### src/rtl/seq_accum_pkg.sv
// Shared opcode definitions for the enable/accumulate register.
package seq_accum_pkg;

  localparam int unsigned OP_W = 3;

  // Codes 3'd6 and 3'd7 are reserved and execute as OP_HOLD with no event.
  typedef enum logic [OP_W-1:0] {
    OP_HOLD = 3'd0,
    OP_LOAD = 3'd1,
    OP_INC  = 3'd2,
    OP_DEC  = 3'd3,
    OP_ADD  = 3'd4,
    OP_ACC  = 3'd5
  } op_e;

endpackage

### src/rtl/seq_accum_addsub.sv
// Combinational WIDTH-bit adder/subtractor with carry-out (add) or borrow (sub).
module seq_accum_addsub #(
  parameter int unsigned WIDTH = 8
) (
  input  logic [WIDTH-1:0] x,
  input  logic [WIDTH-1:0] y,
  input  logic             sub,
  output logic [WIDTH-1:0] res,
  output logic             cout
);

  logic [WIDTH:0] full;

  // Bit WIDTH is the carry on add and the borrow on subtract.
  assign full = sub ? ({1'b0, x} - {1'b0, y}) : ({1'b0, x} + {1'b0, y});
  assign res  = full[WIDTH-1:0];
  assign cout = full[WIDTH];

endmodule

### src/rtl/seq_enable_accum_reg.sv
// Opcode-driven register: hold/load/inc/dec/add/acc with optional saturation,
// sticky overflow and a terminal-count pulse with optional auto-reload.
module seq_enable_accum_reg
  import seq_accum_pkg::*;
#(
  parameter int unsigned      WIDTH       = 8,
  parameter logic [WIDTH-1:0] RST_VAL     = '0,
  parameter int unsigned      STEP        = 1,
  parameter bit               SATURATE    = 1'b0,
  parameter logic [WIDTH-1:0] TC_VAL      = '1,
  parameter bit               AUTO_RELOAD = 1'b0
) (
  input  logic             clk,
  input  logic             rst,
  input  logic             clr,
  input  logic             en,
  input  logic [OP_W-1:0]  op,
  input  logic [WIDTH-1:0] a,
  input  logic [WIDTH-1:0] b,
  input  logic [WIDTH-1:0] d,
  output logic [WIDTH-1:0] q,
  output logic             ovf,
  output logic             tc
);

  localparam logic [WIDTH-1:0] StepVal = WIDTH'(STEP);

  logic [WIDTH-1:0] q_q, q_d;
  logic             ovf_q;
  logic             tc_q;

  op_e              op_sel;
  logic [WIDTH-1:0] x, y, sum;
  logic             sub, arith, cout, evt, tc_hit;

  assign op_sel = op_e'(op);

  seq_accum_addsub #(
    .WIDTH (WIDTH)
  ) u_addsub (
    .x    (x),
    .y    (y),
    .sub  (sub),
    .res  (sum),
    .cout (cout)
  );

  always_comb begin
    x      = q_q;
    y      = StepVal;
    sub    = 1'b0;
    arith  = 1'b0;
    q_d    = q_q;
    evt    = 1'b0;
    tc_hit = 1'b0;

    case (op_sel)
      OP_LOAD: q_d = d;
      OP_INC:  arith = 1'b1;
      OP_DEC: begin
        arith = 1'b1;
        sub   = 1'b1;
      end
      OP_ADD: begin
        x     = a;
        y     = b;
        arith = 1'b1;
      end
      OP_ACC: begin
        y     = a;
        arith = 1'b1;
      end
      default: ;
    endcase

    evt = arith & cout;
    if (arith) begin
      q_d = (evt && SATURATE) ? (sub ? '0 : '1) : sum;
    end

    tc_hit = (op_sel == OP_INC) && (q_q == TC_VAL);
    // Reload replaces the increment outright, so no overflow can be raised.
    if (tc_hit && AUTO_RELOAD) begin
      q_d = d;
      evt = 1'b0;
    end
  end

  always_ff @(posedge clk or posedge rst) begin
    if (rst) begin
      q_q   <= RST_VAL;
      ovf_q <= 1'b0;
      tc_q  <= 1'b0;
    end else if (clr) begin
      q_q   <= RST_VAL;
      ovf_q <= 1'b0;
      tc_q  <= 1'b0;
    end else if (en) begin
      q_q   <= q_d;
      ovf_q <= ovf_q | evt;
      tc_q  <= tc_hit;
    end else begin
      tc_q  <= 1'b0;
    end
  end

  assign q   = q_q;
  assign ovf = ovf_q;
  assign tc  = tc_q;

endmodule

### config.mk
export PLATFORM = ihp-sg13g2
export DESIGN_NAME = seq_enable_accum_reg
export DESIGN_NICKNAME = d
export VERILOG_FILES = /design/src/rtl/seq_accum_pkg.sv /design/src/rtl/seq_accum_addsub.sv /design/src/rtl/seq_enable_accum_reg.sv
export SDC_FILE = /design/constraint.sdc
export NUM_CORES = 1
export LEC_CHECK = 0
export ABC_AREA = 1
export BUFFER_PORTS_ARGS = -buffer_cell sg13g2_buf_2
export CAP_MARGIN = 40
export CORE_MARGIN = 20
export CORE_UTILIZATION = 38
export DETAILED_ROUTE_END_ITERATION = 8
export GPL_TIMING_DRIVEN = 0
export SETUP_SLACK_MARGIN = 0.1
export SYNTH_ARGS = -nofsm -noshare
export SYNTH_HDL_FRONTEND = slang
export SYNTH_SLANG_ARGS = --single-unit
### constraint.sdc
create_clock -name clk -period 2.07 [get_ports clk]
set_input_delay 0.1035 -clock clk [delete_from_list [all_inputs] [get_ports clk]]
set_output_delay 0.1035 -clock clk [all_outputs]
set_load 0.005 [all_outputs]
### ihp-sg13g2_excerpts/config.mk
# From ihp-sg13g2/config.mk (excerpt)
# The design's config.mk overrides what is set with ?=.
export DONT_USE_CELLS += \
sg13g2_lgcp_1 \
sg13g2_sighold \
sg13g2_slgcp_1 \
sg13g2_dfrbp_2
export IO_PLACER_V ?= Metal2
export IO_PLACER_H ?= Metal3
export CORE_MARGIN ?= 17.5
export PLACE_DENSITY ?= 0.65
export MIN_ROUTING_LAYER    ?= Metal2
export MAX_ROUTING_LAYER    ?= Metal5
### ihp-sg13g2_excerpts/tech.lef
# From ihp-sg13g2/lef/sg13g2_tech.lef (excerpt)
LAYER Metal2
  TYPE ROUTING ;
  DIRECTION VERTICAL ;
  PITCH 0.48 ;
  WIDTH 0.20 ;
END Metal2
LAYER Metal3
  TYPE ROUTING ;
  DIRECTION HORIZONTAL ;
  PITCH 0.42 ;
  WIDTH 0.20 ;
END Metal3
LAYER Metal4
  TYPE ROUTING ;
  DIRECTION VERTICAL ;
  PITCH 0.48 ;
  WIDTH 0.20 ;
END Metal4
LAYER Metal5
  TYPE ROUTING ;
  DIRECTION HORIZONTAL ;
  PITCH 0.42 ;
  WIDTH 0.20 ;
END Metal5
# From ihp-sg13g2/lef/sg13g2_stdcell.lef (excerpt)
SITE CoreSite
  CLASS CORE ;
  SIZE 0.48 BY 3.78 ;
END CoreSite
### ihp-sg13g2_excerpts/setRC.tcl
# From ihp-sg13g2/setRC.tcl (excerpt)
# kohm/um and pF/um, for estimates until the routed wires are extracted.
set_layer_rc -layer Metal2 -resistance 2.53519E-03 -capacitance 1.69121E-04
set_layer_rc -layer Metal3 -resistance 1.54329E-03 -capacitance 1.82832E-04
set_layer_rc -layer Metal4 -resistance 6.31424E-04 -capacitance 1.66454E-04
set_layer_rc -layer Metal5 -resistance 6.84051E-04 -capacitance 8.57431E-05
set_wire_rc -signal -resistance 2.07259E-03 -capacitance 1.73072E-04
set_wire_rc -clock -resistance 2.48603E-03 -capacitance 1.44812E-04
### ihp-sg13g2_excerpts/cells.lib
/* Parts of the Liberty data used for synthesis and timing (excerpt, values as in the source). It
   holds, for a selection of cell families, the type with the most total area after synthesis (run
   1). Some cells of the worst setup path after synthesis (run 1) are included. Delay tables are
   given for some arcs of that path. Other cells, attributes and tables are omitted. */
/* ihp-sg13g2/lib/sg13g2_stdcell_typ_1p20V_25C.lib */
library (sg13g2_stdcell_typ_1p20V_25C) {
  delay_model : table_lookup;
  capacitive_load_unit (1,pf);
  leakage_power_unit : "1pW";
  time_unit : "1ns";
  voltage_unit : "1V";
  nom_temperature : 25;
  nom_voltage : 1.2;
  operating_conditions (sg13g2_stdcell_typ_1p20V_25C) {
    process : 1;
    temperature : 25;
    voltage : 1.2;
  }
  lu_table_template (TIMING_DELAY_7x7ds1) {
    variable_1 : input_net_transition;
    variable_2 : total_output_net_capacitance;
  }
  cell (sg13g2_a21oi_1) {
    area : 9.072;
    cell_leakage_power : 114.477;
    pin (Y) {
      direction : "output";
      function : "!((A1*A2)+B1)";
      max_capacitance : 0.3;
    }
    pin (A1) {
      direction : "input";
      capacitance : 0.00301392;
      rise_capacitance : 0.00298592;
      fall_capacitance : 0.00304192;
    }
    pin (A2) {
      direction : "input";
      capacitance : 0.00304949;
      rise_capacitance : 0.00309582;
      fall_capacitance : 0.00300316;
    }
    pin (B1) {
      direction : "input";
      capacitance : 0.00287829;
      rise_capacitance : 0.0029488;
      fall_capacitance : 0.00280779;
    }
  }
  cell (sg13g2_a21oi_2) {
    area : 14.5152;
    pin (Y) {
      direction : "output";
      function : "!((A1*A2)+B1)";
      max_capacitance : 0.6;
      timing () {
        related_pin : "A1";
        timing_sense : negative_unate;
        timing_type : combinational;
        cell_rise (TIMING_DELAY_7x7ds1) {
          index_1 ("0.0186, 0.0966, 0.174, 0.3294, 0.6408, 1.263, 2.5074");
          index_2 ("0.001, 0.0468, 0.078, 0.1296, 0.216, 0.36, 0.6");
          values ( \
            "0.0426892, 0.17852, 0.269002, 0.418546, 0.668609, 1.08553, 1.78121", \
            "0.0672979, 0.210893, 0.301835, 0.45173, 0.702437, 1.11971, 1.81559", \
            "0.0802396, 0.238021, 0.330107, 0.480263, 0.7311, 1.14825, 1.84389", \
            "0.0951889, 0.285704, 0.384, 0.537452, 0.789222, 1.20678, 1.90207", \
            "0.110399, 0.361723, 0.476112, 0.64425, 0.905577, 1.32634, 2.02224", \
            "0.124845, 0.46811, 0.612654, 0.813549, 1.10723, 1.55231, 2.25791", \
            "0.1438, 0.608124, 0.804323, 1.06648, 1.4228, 1.93615, 2.69882" \
          );
        }
      }
    }
    pin (A1) {
      direction : "input";
      capacitance : 0.00581304;
      rise_capacitance : 0.00575811;
      fall_capacitance : 0.00586796;
    }
    pin (A2) {
      direction : "input";
      capacitance : 0.00608028;
      rise_capacitance : 0.00617136;
      fall_capacitance : 0.0059892;
    }
    pin (B1) {
      direction : "input";
      capacitance : 0.00564011;
      rise_capacitance : 0.00578165;
      fall_capacitance : 0.00549856;
    }
  }
  cell (sg13g2_dfrbpq_1) {
    area : 48.9888;
    cell_leakage_power : 510.516;
    pin (Q) {
      direction : "output";
      function : "IQ";
      max_capacitance : 0.3;
    }
    pin (CLK) {
      direction : "input";
      capacitance : 0.00276968;
      rise_capacitance : 0.00296935;
      fall_capacitance : 0.00253673;
    }
    pin (D) {
      direction : "input";
      capacitance : 0.00141962;
      rise_capacitance : 0.00140953;
      fall_capacitance : 0.00142972;
    }
    pin (RESET_B) {
      direction : "input";
      capacitance : 0.00508666;
      rise_capacitance : 0.00509659;
      fall_capacitance : 0.00507838;
    }
    ff (IQ,IQN) {
      clear : "RESET_B'";
      clocked_on : "CLK";
      next_state : "D";
    }
  }
  cell (sg13g2_nand2_1) {
    area : 7.2576;
    pin (Y) {
      direction : "output";
      function : "!(A*B)";
      max_capacitance : 0.3;
      timing () {
        related_pin : "A";
        timing_sense : negative_unate;
        timing_type : combinational;
        cell_fall (TIMING_DELAY_7x7ds1) {
          index_1 ("0.0186, 0.0966, 0.174, 0.3294, 0.6408, 1.263, 2.5074");
          index_2 ("0.001, 0.0234, 0.039, 0.0648, 0.108, 0.18, 0.3");
          values ( \
            "0.0301493, 0.124142, 0.187883, 0.29313, 0.469409, 0.762919, 1.25192", \
            "0.0529312, 0.165599, 0.230177, 0.335584, 0.511926, 0.805905, 1.2946", \
            "0.0657727, 0.201198, 0.27019, 0.377409, 0.55381, 0.84744, 1.33675", \
            "0.083334, 0.257155, 0.338092, 0.455491, 0.636576, 0.930417, 1.41947", \
            "0.108238, 0.339725, 0.442995, 0.58445, 0.789091, 1.09727, 1.58804", \
            "0.142924, 0.458353, 0.594399, 0.778627, 1.03151, 1.38982, 1.91688", \
            "0.191579, 0.617376, 0.80621, 1.05328, 1.38733, 1.84044, 2.47157" \
          );
        }
      }
    }
    pin (A) {
      direction : "input";
      capacitance : 0.00288593;
      rise_capacitance : 0.00292764;
      fall_capacitance : 0.00284422;
    }
    pin (B) {
      direction : "input";
      capacitance : 0.00297812;
      rise_capacitance : 0.00309603;
      fall_capacitance : 0.0028602;
    }
  }
  cell (sg13g2_nand3_1) {
    area : 9.072;
    cell_leakage_power : 87.1848;
    pin (Y) {
      direction : "output";
      function : "!(A*B*C)";
      max_capacitance : 0.3;
    }
    pin (A) {
      direction : "input";
      capacitance : 0.00287977;
      rise_capacitance : 0.00291574;
      fall_capacitance : 0.0028438;
    }
    pin (B) {
      direction : "input";
      capacitance : 0.00300949;
      rise_capacitance : 0.00311491;
      fall_capacitance : 0.00290407;
    }
    pin (C) {
      direction : "input";
      capacitance : 0.00297917;
      rise_capacitance : 0.00310025;
      fall_capacitance : 0.00285809;
    }
  }
  cell (sg13g2_xnor2_1) {
    area : 14.5152;
    cell_leakage_power : 194.767;
    pin (Y) {
      direction : "output";
      function : "!(A^B)";
      max_capacitance : 0.3;
      timing () {
        related_pin : "B";
        timing_sense : non_unate;
        timing_type : combinational;
        cell_rise (TIMING_DELAY_7x7ds1) {
          index_1 ("0.0186, 0.0966, 0.174, 0.3294, 0.6408, 1.263, 2.5074");
          index_2 ("0.001, 0.0234, 0.039, 0.0648, 0.108, 0.18, 0.3");
          values ( \
            "0.04714, 0.18021, 0.270233, 0.418857, 0.667403, 1.08137, 1.77114", \
            "0.0754391, 0.216223, 0.306536, 0.455278, 0.70431, 1.11826, 1.80917", \
            "0.0931871, 0.250497, 0.341779, 0.490536, 0.739384, 1.15429, 1.84316", \
            "0.117208, 0.310498, 0.410206, 0.56315, 0.812356, 1.22616, 1.91621", \
            "0.149833, 0.402467, 0.524303, 0.697577, 0.959387, 1.37655, 2.06584", \
            "0.191337, 0.52849, 0.685582, 0.903255, 1.20989, 1.66133, 2.36013", \
            "0.243792, 0.692733, 0.905899, 1.19166, 1.58563, 2.13011, 2.91259" \
          );
        }
      }
    }
    pin (A) {
      direction : "input";
      capacitance : 0.00562179;
      rise_capacitance : 0.00565498;
      fall_capacitance : 0.0055886;
    }
    pin (B) {
      direction : "input";
      capacitance : 0.00508831;
      rise_capacitance : 0.00510961;
      fall_capacitance : 0.00506701;
    }
  }
}
After elaboration in Yosys (flattened, before gate mapping)
Cells that the tools add are included.

Add/subtract/negate cells: 2. Equal/unequal tests: 6. Multiplexer cells: 13. Bitwise gates (word level): 2. Reductions and logical operators: 5.

Operators by type and width (count): 2-to-1 mux 8 bit (5); case mux 8 bit (2 select lines) (1); adder 8 x 8 -> 9 bit (1); 2-to-1 mux 9 bit (1); subtractor 8 x 8 -> 9 bit (1); == test 8 bit (second input constant) (1); == test 3 x 2 -> 1 bit (second input constant) (2); == test 3 bit (second input constant) (2); 2-to-1 mux 1 bit (6); OR reduction 4 bit (1); == test 3 x 1 -> 1 bit (second input constant) (1); nonzero test 3 bit (1); AND reduction 2 bit (1); nonzero test 2 bit (1); AND 1 bit (1); logical AND 1 bit (1); bitwise OR 1 bit (1).

Flip-flop bits (word level): 10. Input bits: 31. Logic and storage cells: 31.

Logic depth before layout (Yosys ltp)
Gate-level depths: netlist (run 1).

Depth in word-level cells: 8. Depth in mapped cells: 23.

By module
A second synthesis (run 1) with hierarchy kept.

Cell total of the unflattened synthesis: 188. Area, all modules: 2099.2 um^2.

Modules (own cells, without submodules): seq_enable_accum_reg (instances 1, cells an instance 124, area an instance 1402.5 um^2); seq_accum_addsub (instances 1, cells an instance 64, area an instance 696.7 um^2).

Worst setup path before layout (run 1)
No wires, ideal clock.

Path kind: input -> register. Start point: input op[1]. End point: register ovf_q, in the netlist ovf. Arrival time: 1427 ps. Slack: 523 ps. Stages: 21. Cells stage by stage: inv_4 > nand2_2 > a21oi_2 > nand2_2 > nor2_2 > nand3_1 > nor2_2 > inv_2 > nor2_2 > inv_2 > nor2_2 > nand2b_1 > xnor2_1 > nand2_2 > nand2_2 > nand2_2 > nand2_2 > nand2_1 > nand2_1 > nand2_2 > a21oi_2.

Word-level cells in the longest chain between the ends: 8. Elaborated cells between the ends (all ways): 16. Those cells by class: add/sub: 2; eq/ne: 4; mux: 7; bitwise: 2; reduce/logical: 1.

Ends and longest elaborated chain: start: declaration (RTL line seq_enable_accum_reg.sv:17) `input logic [OP_W-1:0] op,`; == test 3 bit (RTL line seq_enable_accum_reg.sv:57) `case (op_sel)`; case mux 8 bit (2 select lines) / 2-to-1 mux 8 bit (equally long branches) (RTL line seq_enable_accum_reg.sv:57); adder 8 x 8 -> 9 bit / subtractor 8 x 8 -> 9 bit (equally long branches) (RTL line seq_accum_addsub.sv:15) `assign full = sub ? ({1'b0, x} - {1'b0, y}) : ({1'b0, x} + {1'b0, y});`; 2-to-1 mux 9 bit (RTL line seq_accum_addsub.sv:15); AND 1 bit * (RTL line seq_enable_accum_reg.sv:76) `evt = arith & cout;`; bitwise OR 1 bit * (RTL line seq_enable_accum_reg.sv:100) `ovf_q <= ovf_q | evt;`; 2-to-1 mux 1 bit * (RTL line seq_enable_accum_reg.sv:98) `end else if (en) begin`; 2-to-1 mux 1 bit * (RTL line seq_enable_accum_reg.sv:94) `end else if (clr) begin`; end signal: assignment (RTL line seq_enable_accum_reg.sv:100); end: declaration (RTL line seq_enable_accum_reg.sv:29) `logic ovf_q;`.

Mark *: on every way between the ends. The rest lies on a longest branch, timed or not. The select of a mux whose other input is x is not followed. A chain may end at the register's enable or synchronous reset.

Worst setup path in the final report (run 1)
Ends and elaborated chain as after synthesis.

The excerpt's cells in the synthesized netlist (run 1)
Instances and area: dfrbpq_1 (count 10, total area 489.9 um^2); xnor2_1 (count 12, total area 174.2 um^2); nand3_1 (count 18, total area 163.3 um^2); nand2_1 (count 21, total area 152.4 um^2); a21oi_1 (count 13, total area 117.9 um^2); a21oi_2 (count 3, total area 43.5 um^2); other types (15) (count 96, total area 848.9 um^2); total (count 173, total area 1990.2 um^2).

Worst setup path after synthesis (run 1), arc by arc
No wires, ideal clock.

Path kind: input -> register. Input arrival: 0.1035 ns.

Arcs: inv_4 (pins A to Y, edge in and out fall to rise, slew at the input 0.0000 ns, load 0.0116 pF, arc delay 0.0203 ns, output arrival 0.1238 ns); nand2_2 (pins A to Y, edge in and out rise to fall, slew at the input 0.0163 ns, load 0.0164 pF, arc delay 0.0608 ns, output arrival 0.1846 ns); a21oi_2 (pins B1 to Y, edge in and out fall to rise, slew at the input 0.0595 ns, load 0.0060 pF, arc delay 0.0691 ns, output arrival 0.2537 ns); nand2_2 (pins B to Y, edge in and out rise to fall, slew at the input 0.0571 ns, load 0.0178 pF, arc delay 0.0843 ns, output arrival 0.3381 ns); nor2_2 (pins A to Y, edge in and out fall to rise, slew at the input 0.0679 ns, load 0.0122 pF, arc delay 0.0899 ns, output arrival 0.4280 ns); nand3_1 (pins C to Y, edge in and out rise to fall, slew at the input 0.0738 ns, load 0.0112 pF, arc delay 0.1388 ns, output arrival 0.5668 ns); nor2_2 (pins B to Y, edge in and out fall to rise, slew at the input 0.1223 ns, load 0.0058 pF, arc delay 0.0738 ns, output arrival 0.6406 ns); inv_2 (pins A to Y, edge in and out rise to fall, slew at the input 0.0600 ns, load 0.0112 pF, arc delay 0.0417 ns, output arrival 0.6822 ns); nor2_2 (pins B to Y, edge in and out fall to rise, slew at the input 0.0301 ns, load 0.0058 pF, arc delay 0.0490 ns, output arrival 0.7313 ns); inv_2 (pins A to Y, edge in and out rise to fall, slew at the input 0.0438 ns, load 0.0113 pF, arc delay 0.0371 ns, output arrival 0.7684 ns); nor2_2 (pins B to Y, edge in and out fall to rise, slew at the input 0.0276 ns, load 0.0115 pF, arc delay 0.0661 ns, output arrival 0.8346 ns); nand2b_1 (pins A_N to Y, edge in and out rise to rise, slew at the input 0.0664 ns, load 0.0082 pF, arc delay 0.0939 ns, output arrival 0.9284 ns); xnor2_1 (pins B to Y, edge in and out rise to rise, slew at the input 0.0516 ns, load 0.0116 pF, arc delay 0.1237 ns, output arrival 1.0521 ns); nand2_2 (pins B to Y, edge in and out rise to fall, slew at the input 0.1291 ns, load 0.0055 pF, arc delay 0.0748 ns, output arrival 1.1269 ns); nand2_2 (pins A to Y, edge in and out fall to rise, slew at the input 0.0411 ns, load 0.0108 pF, arc delay 0.0414 ns, output arrival 1.1683 ns); nand2_2 (pins A to Y, edge in and out rise to fall, slew at the input 0.0407 ns, load 0.0083 pF, arc delay 0.0508 ns, output arrival 1.2191 ns); nand2_2 (pins A to Y, edge in and out fall to rise, slew at the input 0.0498 ns, load 0.0029 pF, arc delay 0.0310 ns, output arrival 1.2501 ns); nand2_1 (pins A to Y, edge in and out rise to fall, slew at the input 0.0300 ns, load 0.0028 pF, arc delay 0.0414 ns, output arrival 1.2916 ns); nand2_1 (pins A to Y, edge in and out fall to rise, slew at the input 0.0344 ns, load 0.0057 pF, arc delay 0.0413 ns, output arrival 1.3328 ns); nand2_2 (pins A to Y, edge in and out rise to fall, slew at the input 0.0429 ns, load 0.0059 pF, arc delay 0.0456 ns, output arrival 1.3785 ns); a21oi_2 (pins A1 to Y, edge in and out fall to rise, slew at the input 0.0345 ns, load 0.0014 pF, arc delay 0.0489 ns, output arrival 1.4274 ns).

Arrival time: 1.4274 ns. Required time: 1.9501 ns. Slack: 0.5227 ns.

==> flow_metrics.py, run 1 <==
metrics = {
    "status": {
        "outcome": "completed",
    },
    "synthesis": {
        "synth_cell_type_count": 21,
        "seq_area_frac_synth": 0.246,
        "synth-seq-cells": 10,
        "synth_cells": 173,
        "netlist_area_um2": 1990,
        "yosysWarnings": 1,
        "syn-num-nets": 204,
        "synth.avg_cell_area_um2": 11.5,
    },
    "timing": {
        "whs_ns": 0.0802,
        "skew_ns": 0.000530,
        "slew_headroom": 0.875,
        "tightest_slew_ns": 0.313,
        "finalMaxSlewViolations": 0,
        "drv_fanout": 0,
        "setup_violations": 0,
        "period_share": 0.849,
        "setup_tns_ns": 0,
        "hold_violations": 0,
        "rsz0062_at_grt": "false",
        "period_needed_ns": 1.76,
        "max_freq_mhz": 569,
        "layout_setup_ws_ns": 0.313,
    },
    "finish": {
        "antenna_cells": 0,
        "final_area_um2": 2430,
        "multiInputGateArea_um2": 1330,
        "fin_nets": 253,
        "drive_gt1_frac": 0.323,
        "syn2layout_area_growth_pct": 22.0,
        "fillers": 320,
        "ff_latch_area_um2": 490,
    },
    "floorplan": {
        "fp-row-count": 18,
        "n_tap_cell": 0,
        "ios": 41,
        "die_x_um": 112,
        "core_um2": 4900,
        "die_y_um": 112,
        "dieArea_um2": 12600,
        "initial_core_util": 0.406,
    },
    "worst_setup_path": {
        "reg2reg_depth": 19,
        "rr_startpoint": "q[0]$_DFFE_PP0P_",
        "cp-end-kind": "flip-flop",
        "crit-reg2reg-capture": "ovf$_DFFE_PP0P_",
        "crit_path_start_kind": "primary input",
        "cp.arrival_ns": 1.80,
        "crit_required_ns": 2.12,
        "reg2reg_slack_ns": 0.47,
        "critPathKind": "primary input to flip-flop",
        "cp_max_fo": 8,
    },
    "hold_path": {
        "holdPathStages": 2,
        "whs_endpoint": "ovf$_DFFE_PP0P_",
        "hp-class": "primary input to flip-flop",
        "worstHoldStart": "clr",
    },
    "clock_network": {
        "cts.clk_slew.worst_paths_ns": 0.04,
        "hold_buffers": 0,
        "cts_tree": "done",
        "cts_root_buf": "buf_4",
        "h-tree-depth": 1,
        "cts_buffers": 3,
        "clockBufferDepth": 2,
        "clk_latency_ns": 0.17,
        "clock-sinks": 10,
    },
    "place": {
        "placed_area_um2": 2380,
        "port_buffers": 40,
        "globalplace.congestion": 0.492,
        "place_hpwl_um": 3950,
        "dpl_worst_slack_ns": 0.0529,
    },
    "run": {
        "maxCapViolations": 0,
    },
    "pwr": {
        "peakVddDrop_uv": 1690,
        "power_uw": 639,
        "power_density_nw_per_um2": 263,
        "power_leakage_uw": 0.164,
    },
    "routing": {
        "wire_per_inst_um": 20.9,
        "ant_nets": 0,
        "routed_wl_um": 4600,
        "drc_errors": 0,
        "dr.pass1.iters": 4,
        "via_per_inst": 5.37,
        "num_vias": 1181,
        "drt_iter0_drc": 46,
    },
    "global_routing": {
        "antenna_found_initial": 0,
        "grt_max_degree": 9,
        "gr-usage-all-layers": 0.0516,
        "grt_pass1_wl_um": 7220,
        "grt_pass1_vias": 1252,
        "gr-total-overflow": 0,
    },
}
[worst max-delay path by stage]
stage,from,end,cells past startpoint
after floorplan,op[1],ovf$_DFFE_PP0P_,21
after global placement,op[1],ovf$_DFFE_PP0P_,21
after detailed placement,op[1],ovf$_DFFE_PP0P_,21
after CTS,op[1],ovf$_DFFE_PP0P_,21
after global routing,op[1],ovf$_DFFE_PP0P_,23
final,op[1],ovf$_DFFE_PP0P_,21
[repair_timing]
item	4_1_cts	5_1_grt
setup buffers	0	0
setup endpoints to repair	0	2
gates resized for setup	0	1
[cell usage after synthesis, drive strengths merged]
master / n / area share
a21oi: 16 / 0.081
nand2b: 16 / 0.073
inv: 22 / 0.065
xnor2: 12 / 0.088
buf: 2 / 0.019
nor4: 2 / 0.011
dfrbpq: 10 / 0.25
nand4: 1 / 0.0055
nor2: 19 / 0.082
nor3: 1 / 0.0046
nor2b: 2 / 0.0091
a22oi: 6 / 0.033
nand3: 18 / 0.082
nand2: 33 / 0.14
o21ai: 13 / 0.059
[registers in the layout, indices dropped and copies added, names as in the netlist]
| register | count |
|---|---|
| ovf | 1 |
| q | 8 |
| tc | 1 |
[metrics by stage]
stage / utilization / instances
2_1_floorplan: - / 173
3_3_place_gp: 0.480 / 213
3_5_place_dp: 0.486 / 217
4_1_cts: 0.495 / 220
5_1_grt: 0.496 / 220
6_report: 0.496 / 220
[worst max-delay path, stage by stage]
cell and delay [ns]:
buf_2 0.08, inv_4 0.03, nand2_2 0.07, nor2_2 0.12
buf_8 0.10, buf_2 0.12, buf_4 0.12, buf_1 0.16
a22oi_1 0.08, inv_1 0.07, nor2_2 0.06, nand2b_1 0.11
xnor2_1 0.14, nand2_2 0.08, nand2_2 0.05, nand2_2 0.06
nand2_2 0.03, nand2_1 0.04, nand2_1 0.05, nand2_2 0.05
a21oi_2 0.06
[kinds of logic after synthesis]
family                    Yosys count  synth area share
DFF                                10             0.246
and+or+nand+nor                    92             0.409
buffers and inverters              24            0.0839
xor gates and xnor gates           12            0.0875
AOI/OAI and AO/OA                  35             0.173
[report_power, final]
part / switching, uW / internal (uW) / total [uW]
registers: 10.1 / 294 / 304
logic: 132 / 108 / 240
clock network: 41.5 / 53.1 / 94.8
total: 183 / 455 / 639
[layout make-up]
type | count | area share
inverters | 22 | 0.0531
plain buffers | 2 | 0.0157
clock buffers | 3 | 0.0179
repair buffers | 44 | 0.162
multi-input cells | 139 | 0.549
flip-flops and latches | 10 | 0.202
[cells in the final DEF, fill, tap and decap left out]
cell type	n
a22oi_1	6
o21ai_1	13
nand4_1	1
xnor2_1	12
nor2_2	7
dfrbpq_1	10
nor2b_1	2
buf_8	1
inv_2	2
inv_1	19
buf_2	41
nand2_2	12
nor4_1	2
nor2_1	12
nand3_1	18
a21oi_2	3
nand2_1	21
buf_1	3
a21oi_1	13
buf_4	4
nor3_1	1
nand2b_1	16
inv_4	1
[layer usage]
layer | GRT usage | vias up | wire, um
Metal2 | 0.130 | 502 | 2430
Metal5 | 0 | - | 0
Metal3 | 0.0828 | 10 | 2120
Metal1 | - | 669 | -
Metal4 | 0 | 0 | 54
No activity file was read; power rests on OpenSTA's default activity.
==> run 2, diff against run 1 <==
==> constraint.sdc (replaced) <==
create_clock -name clk -period 1.82 [get_ports clk]
set_input_delay 0.091 -clock clk [delete_from_list [all_inputs] [get_ports clk]]
set_output_delay 0.091 -clock clk [all_outputs]
set_load 0.005 [all_outputs]
==> run 2 against run 1 <==
Design area increased by 11%. Hold slack got worse by 0.037 ns. First-iteration DRC count increased by 8.7%. Setup slack got worse by 0.15 ns. Critical path type unchanged. Sequential power increased by 14%. Register-to-register slack got worse by 0.25 ns. Die area unchanged. Total power increased by 20%. Cell count increased by 9.1%. Core utilization increased by 5.3 points. Clock-buffer cell count unchanged. Clock skew about the same.
==> flow_metrics.py, run 2 (same netlist as run 1, synthesis figures left out) <==
metrics = {
    "floorplan": {
        "ios": 41,
        "core_um2": 4900,
        "die_y_um": 112,
        "n_tap_cell": 0,
        "initial_core_util": 0.406,
        "dieArea_um2": 12600,
        "die_x_um": 112,
        "fp-row-count": 18,
    },
    "global_routing": {
        "grt_pass1_vias": 1256,
        "gr-total-overflow": 0,
        "grt_pass1_wl_um": 7280,
        "grt_max_degree": 9,
        "antenna_found_initial": 0,
        "gr-usage-all-layers": 0.0520,
    },
    "routing": {
        "drt-metal2-wl_um": 2660,
        "wire_per_inst_um": 20.8,
        "top_layer_used": "Metal4",
        "num_vias": 1300,
        "drt_iter0_drc": 50,
        "wl_metal3_um": 2250,
        "drc_errors": 0,
        "routed_wl_um": 4990,
        "ant_nets": 0,
        "route.metal4.wl_um": 81,
        "via_per_inst": 5.42,
        "dr.pass1.iters": 4,
    },
    "worst_setup_path": {
        "cp_max_fo": 3,
        "critPathKind": "primary input to flip-flop",
        "crit_required_ns": 1.87,
        "crit_path_start_kind": "primary input",
        "cp-end-kind": "flip-flop",
        "cp.arrival_ns": 1.70,
    },
    "finish": {
        "instances_no_fill": 240,
        "largest_reg_flops": 8,
        "antenna_cells": 0,
        "fin_nets": 273,
        "drive_gt1_frac": 0.317,
        "ff_latch_area_um2": 490,
        "fillers": 315,
        "syn2layout_area_growth_pct": 35.0,
        "final_cell_mix": "38 x buf_2, 23 x buf_1, 19 x nand2_1",
        "multiInputGateArea_um2": 1350,
        "final_area_um2": 2690,
        "final_common_cell": "buf_2",
    },
    "timing": {
        "finalMaxSlewViolations": 0,
        "period_share": 0.910,
        "drv_fanout": 0,
        "layout_setup_ws_ns": 0.164,
        "tightest_slew_ns": 0.314,
        "max_freq_mhz": 604,
        "setup_violations": 0,
        "slew_headroom": 0.875,
        "skew_ns": 0.000207,
        "hold_violations": 0,
        "rsz0062_at_grt": "true",
        "period_needed_ns": 1.66,
    },
    "place": {
        "dpl_worst_slack_ns": -0.185,
        "place_hpwl_um": 3950,
        "placed_cells_incl_taps": 217,
        "placed_area_um2": 2380,
        "globalplace.congestion": 0.492,
        "port_buffers": 40,
    },
    "clock_network": {
        "clk_latency_ns": 0.17,
        "cts_tree": "done",
        "h-tree-depth": 1,
        "cts.clk_slew.worst_paths_ns": 0.04,
        "cts_root_buf": "buf_4",
        "clockBufferDepth": 2,
        "clock-sinks": 10,
        "cts_buffers": 3,
        "hold_buffers": 0,
    },
    "pwr": {
        "power_density_nw_per_um2": 285,
        "power_leakage_uw": 0.151,
        "peakVddDrop_uv": 1920,
        "power_uw": 766,
    },
    "status": {
        "outcome": "completed",
    },
    "hold_path": {
        "hp-class": "primary input to flip-flop",
    },
    "run": {
        "maxCapViolations": 0,
    },
}
==> run 2: changes by cell type in the layout (fill, tap and decap cells not counted), sizes merged <==
cell,delta
buf,+20
==> run 2: metal layers <==
metal	vias to the layer above	global-route usage
Metal5	-	0
Metal4	0	0
Metal2	570	0.130
Metal3	18	0.0837
Metal1	712	-
==> run 2: final cells by class <==
cell class	count	area share
flip-flops and latches	10	0.182
clock buffers	3	0.0162
multi-input cells	139	0.503
repair buffers	64	0.233
inverters	22	0.0513
plain buffers	2	0.0142
==> run 2: per-stage QoR <==
step / hold slack, ns / TNS [ns] / util
5_1_grt: 0.0388 / 0 / 0.549
3_3_place_gp: 0.234 / 0 / 0.480
4_1_cts: 0.0644 / 0 / 0.497
6_report: 0.0431 / 0 / 0.549
2_1_floorplan: 0.141 / 0 / -
3_5_place_dp: 0.242 / -0.414 / 0.486
==> run 2: worst paths after layout <==
check	slack [ns]	start	end	cells after the start
min reg2reg	0.31	ovf$_DFFE_PP0P_	ovf$_DFFE_PP0P_	2
max reg2reg	0.22	q[0]$_DFFE_PP0P_	ovf$_DFFE_PP0P_	19
min	0.04	op[2]	tc$_DFF_PP0_	2
min in group asynchronous	0.16	rst	q[7]$_DFFE_PP0P_	2
max in group asynchronous	1.37	rst	q[1]$_DFFE_PP0P_	3
max	0.16	op[1]	ovf$_DFFE_PP0P_	23
==> run 2: timing repair <==
action | 4_1_cts | 5_1_grt
resized for setup | 1 | 13
setup buffers | 1 | 19
endpoints found under the setup margin | 2 | 3
pin swaps | 2 | 23
==> run 2: critical path: stages <==
cell and delay [ns]:
buf_16 0.06, inv_8 0.02, nand2_2 0.07, nor2_2 0.09, buf_1 0.13, a22oi_1 0.10
nand2_1 0.07, nand2_1 0.07, nor3_1 0.14, o21ai_1 0.13, nand2_1 0.08, nand2_2 0.06
nand2_2 0.04, nand2_2 0.06, nand2_2 0.04, nand2_2 0.06, nand2_2 0.04, nand2_2 0.06
nand2_2 0.05, nand3_1 0.08, nand2_2 0.05, nand2_2 0.05, a21oi_2 0.07
==> run 2: where the power goes <==
part | internal [uW] | switching, uW
combinational | 147 | 165
sequential | 334 | 11.7
clock | 60.4 | 47.3
==> run 3, diff against run 2 <==
--- a/config.mk
+++ b/config.mk
@@ -12,6 +12,7 @@
 export CORE_UTILIZATION = 38
 export DETAILED_ROUTE_END_ITERATION = 8
 export GPL_TIMING_DRIVEN = 0
+export MAX_ROUTING_LAYER = Metal4
 export SETUP_SLACK_MARGIN = 0.1
 export SYNTH_ARGS = -nofsm -noshare
 export SYNTH_HDL_FRONTEND = slang
==> run 3 against run 2 <==
Flip-flop and latch count stayed put. Combinational power hardly changed. Via count is 1.2% lower. Sequential power hardly changed. Cell count stayed put. Sequential share of layout area stayed put. Register-to-register slack hardly changed. Fmax is 0.20% higher. Routed wire length is 0.14% higher. Critical path depth stayed put.
==> flow_metrics.py, run 3 (same netlist as run 1, synthesis figures left out) <==
metrics = {
    "hold_path": {
        "holdPathStages": 2,
        "hp-class": "primary input to flip-flop",
        "worstHoldStart": "op[2]",
        "whs_endpoint": "tc$_DFF_PP0_",
    },
    "finish": {
        "largest_reg_flops": 8,
        "antenna_cells": 0,
        "final_cell_mix": "38 x buf_2, 23 x buf_1, 19 x nand2_1",
        "syn2layout_area_growth_pct": 35.0,
        "final_common_cell": "buf_2",
        "final_util": 0.549,
        "drive_gt1_frac": 0.317,
        "fillers": 315,
        "fin_nets": 273,
    },
    "clock_network": {
        "clk_latency_ns": 0.17,
        "h-tree-depth": 1,
        "cts_buffers": 3,
        "cts_tree": "done",
        "cts.clk_slew.worst_paths_ns": 0.04,
        "cts_root_buf": "buf_4",
        "hold_buffers": 0,
        "clockBufferDepth": 2,
        "clock-sinks": 10,
    },
    "timing": {
        "drv_fanout": 0,
        "slew_headroom": 0.874,
        "tightest_slew_ns": 0.317,
        "max_freq_mhz": 605,
        "setup_tns_ns": 0,
        "setup_violations": 0,
        "skew_ns": 0.000647,
        "rsz0062_at_grt": "true",
        "period_share": 0.908,
        "finalMaxSlewViolations": 0,
        "period_needed_ns": 1.65,
        "hold_violations": 0,
    },
    "worst_setup_path": {
        "cpMaxStageDelayCell": "nor3_1",
        "critical_path.cell_chain": "buf_16 -> inv_8 -> nand2_2 -> nor2_2 -> buf_1 -> a22oi_1 -> nand2_1 -> nand2_1 -> nor3_1 -> o21ai_1 -> nand2_1 -> nand2_2 -> nand2_2 -> nand2_2 -> nand2_2 -> nand2_2 -> nand2_2 -> nand2_2 -> nand2_2 -> nand3_1 -> nand2_2 -> nand2_2 -> a21oi_2",
        "cp_max_fo": 3,
        "crit_path_start_kind": "primary input",
        "critPathKind": "primary input to flip-flop",
        "cp-end-kind": "flip-flop",
        "cp.arrival_ns": 1.70,
        "crit_required_ns": 1.87,
        "crit_top_cell": "nand2_2",
        "rr_startpoint": "q[0]$_DFFE_PP0P_",
        "max_stage_delay_ns": 0.14,
        "reg2reg_depth": 19,
        "reg2reg_slack_ns": 0.22,
        "crit-reg2reg-capture": "ovf$_DFFE_PP0P_",
    },
    "floorplan": {
        "core_um2": 4900,
        "die_x_um": 112,
        "ios": 41,
        "initial_core_util": 0.406,
        "dieArea_um2": 12600,
        "fp-row-count": 18,
        "die_y_um": 112,
        "n_tap_cell": 0,
    },
    "routing": {
        "via_per_inst": 5.35,
        "ant_nets": 0,
        "num_vias": 1285,
        "dr.pass1.iters": 4,
        "wire_per_inst_um": 20.8,
        "wl_metal3_um": 2250,
        "drc_errors": 0,
        "drt-metal2-wl_um": 2630,
        "route.metal4.wl_um": 110,
        "drt_iter0_drc": 52,
        "routed_wl_um": 4990,
    },
    "status": {
        "outcome": "completed",
    },
    "pwr": {
        "power_uw": 765,
        "swShare": 0.292,
        "peakVddDrop_uv": 1920,
        "power.switching_uw": 223,
        "power_density_nw_per_um2": 285,
        "power_leakage_uw": 0.151,
        "p_int_uw": 542,
        "p_seq_frac": 0.452,
        "pwr-share-comb": 0.407,
        "pwr-share-clk": 0.141,
    },
    "place": {
        "port_buffers": 40,
        "globalplace.congestion": 0.605,
        "place_hpwl_um": 3950,
    },
    "global_routing": {
        "grt_pass1_vias": 1256,
        "grt_pass1_wl_um": 7300,
        "gr-total-overflow": 0,
        "grt_max_degree": 9,
        "antenna_found_initial": 0,
        "gr-usage-all-layers": 0.0726,
    },
    "run": {
        "maxCapViolations": 0,
    },
}
==> run 3: power groups by stage <==
stage          clock network (uW)  registers (uW)  logic (uW)
6_report                      108             346         311
5_1_grt                       118             348         341
4_1_cts                       109             347         274
3_5_place_dp                    0             350         272
3_3_place_gp                    0             349         268
2_1_floorplan                   0             348         189
==> run 3: metrics by stage <==
step	cells	hold WS (ns)	cell area, um^2	setup WS, ns
floorplan	173	0.141	1990	0.285
detailed placement	217	0.242	2380	-0.185
global placement	213	0.234	2350	0.0102
finish	240	0.0426	2690	0.168
CTS	221	0.0644	2430	0.100
global route	240	0.0388	2690	0.0212
==> run 3: final cells by class <==
cell class                 instances  area (um^2)  area share
buffer                             2         38.1      0.0142
clock buffer                       3         43.5      0.0162
inverter                          22          138      0.0513
multi-input combinational        139         1350       0.503
sequential                        10          490       0.182
timing repair buffer              64          626       0.233
==> run 3: worst max path at each step <==
stage | start | to | slack [ns]
2_1_floorplan | op[1] | ovf$_DFFE_PP0P_ | 0.29
3_3_place_gp | op[1] | ovf$_DFFE_PP0P_ | 0.01
3_5_place_dp | op[1] | ovf$_DFFE_PP0P_ | -0.18
4_1_cts | op[1] | ovf$_DFFE_PP0P_ | 0.10
5_1_grt | op[1] | ovf$_DFFE_PP0P_ | 0.02
6_report | op[1] | ovf$_DFFE_PP0P_ | 0.17
==> run 3: repair_timing <==
action                     in CTS  in global routing
gates resized for setup         1                 13
pin swaps                       2                 23
setup endpoints to repair       2                  3
setup buffers                   1                 19
==> run 3: worst max-delay path: cells and delay by family <==
family | cells | cell delay, ns
buffers and inverters | 3 | 0.21
AO/OA/AOI/OAI | 3 | 0.29
AND/OR/NAND/NOR | 17 | 1.12
==> run 3: metal layers <==
metal	part of all wire	vias to the layer above	track usage
Metal3	0.45	12	0.0837
Metal2	0.53	563	0.130
Metal5	0	-	-
Metal1	-	710	-
Metal4	0.022	0	0
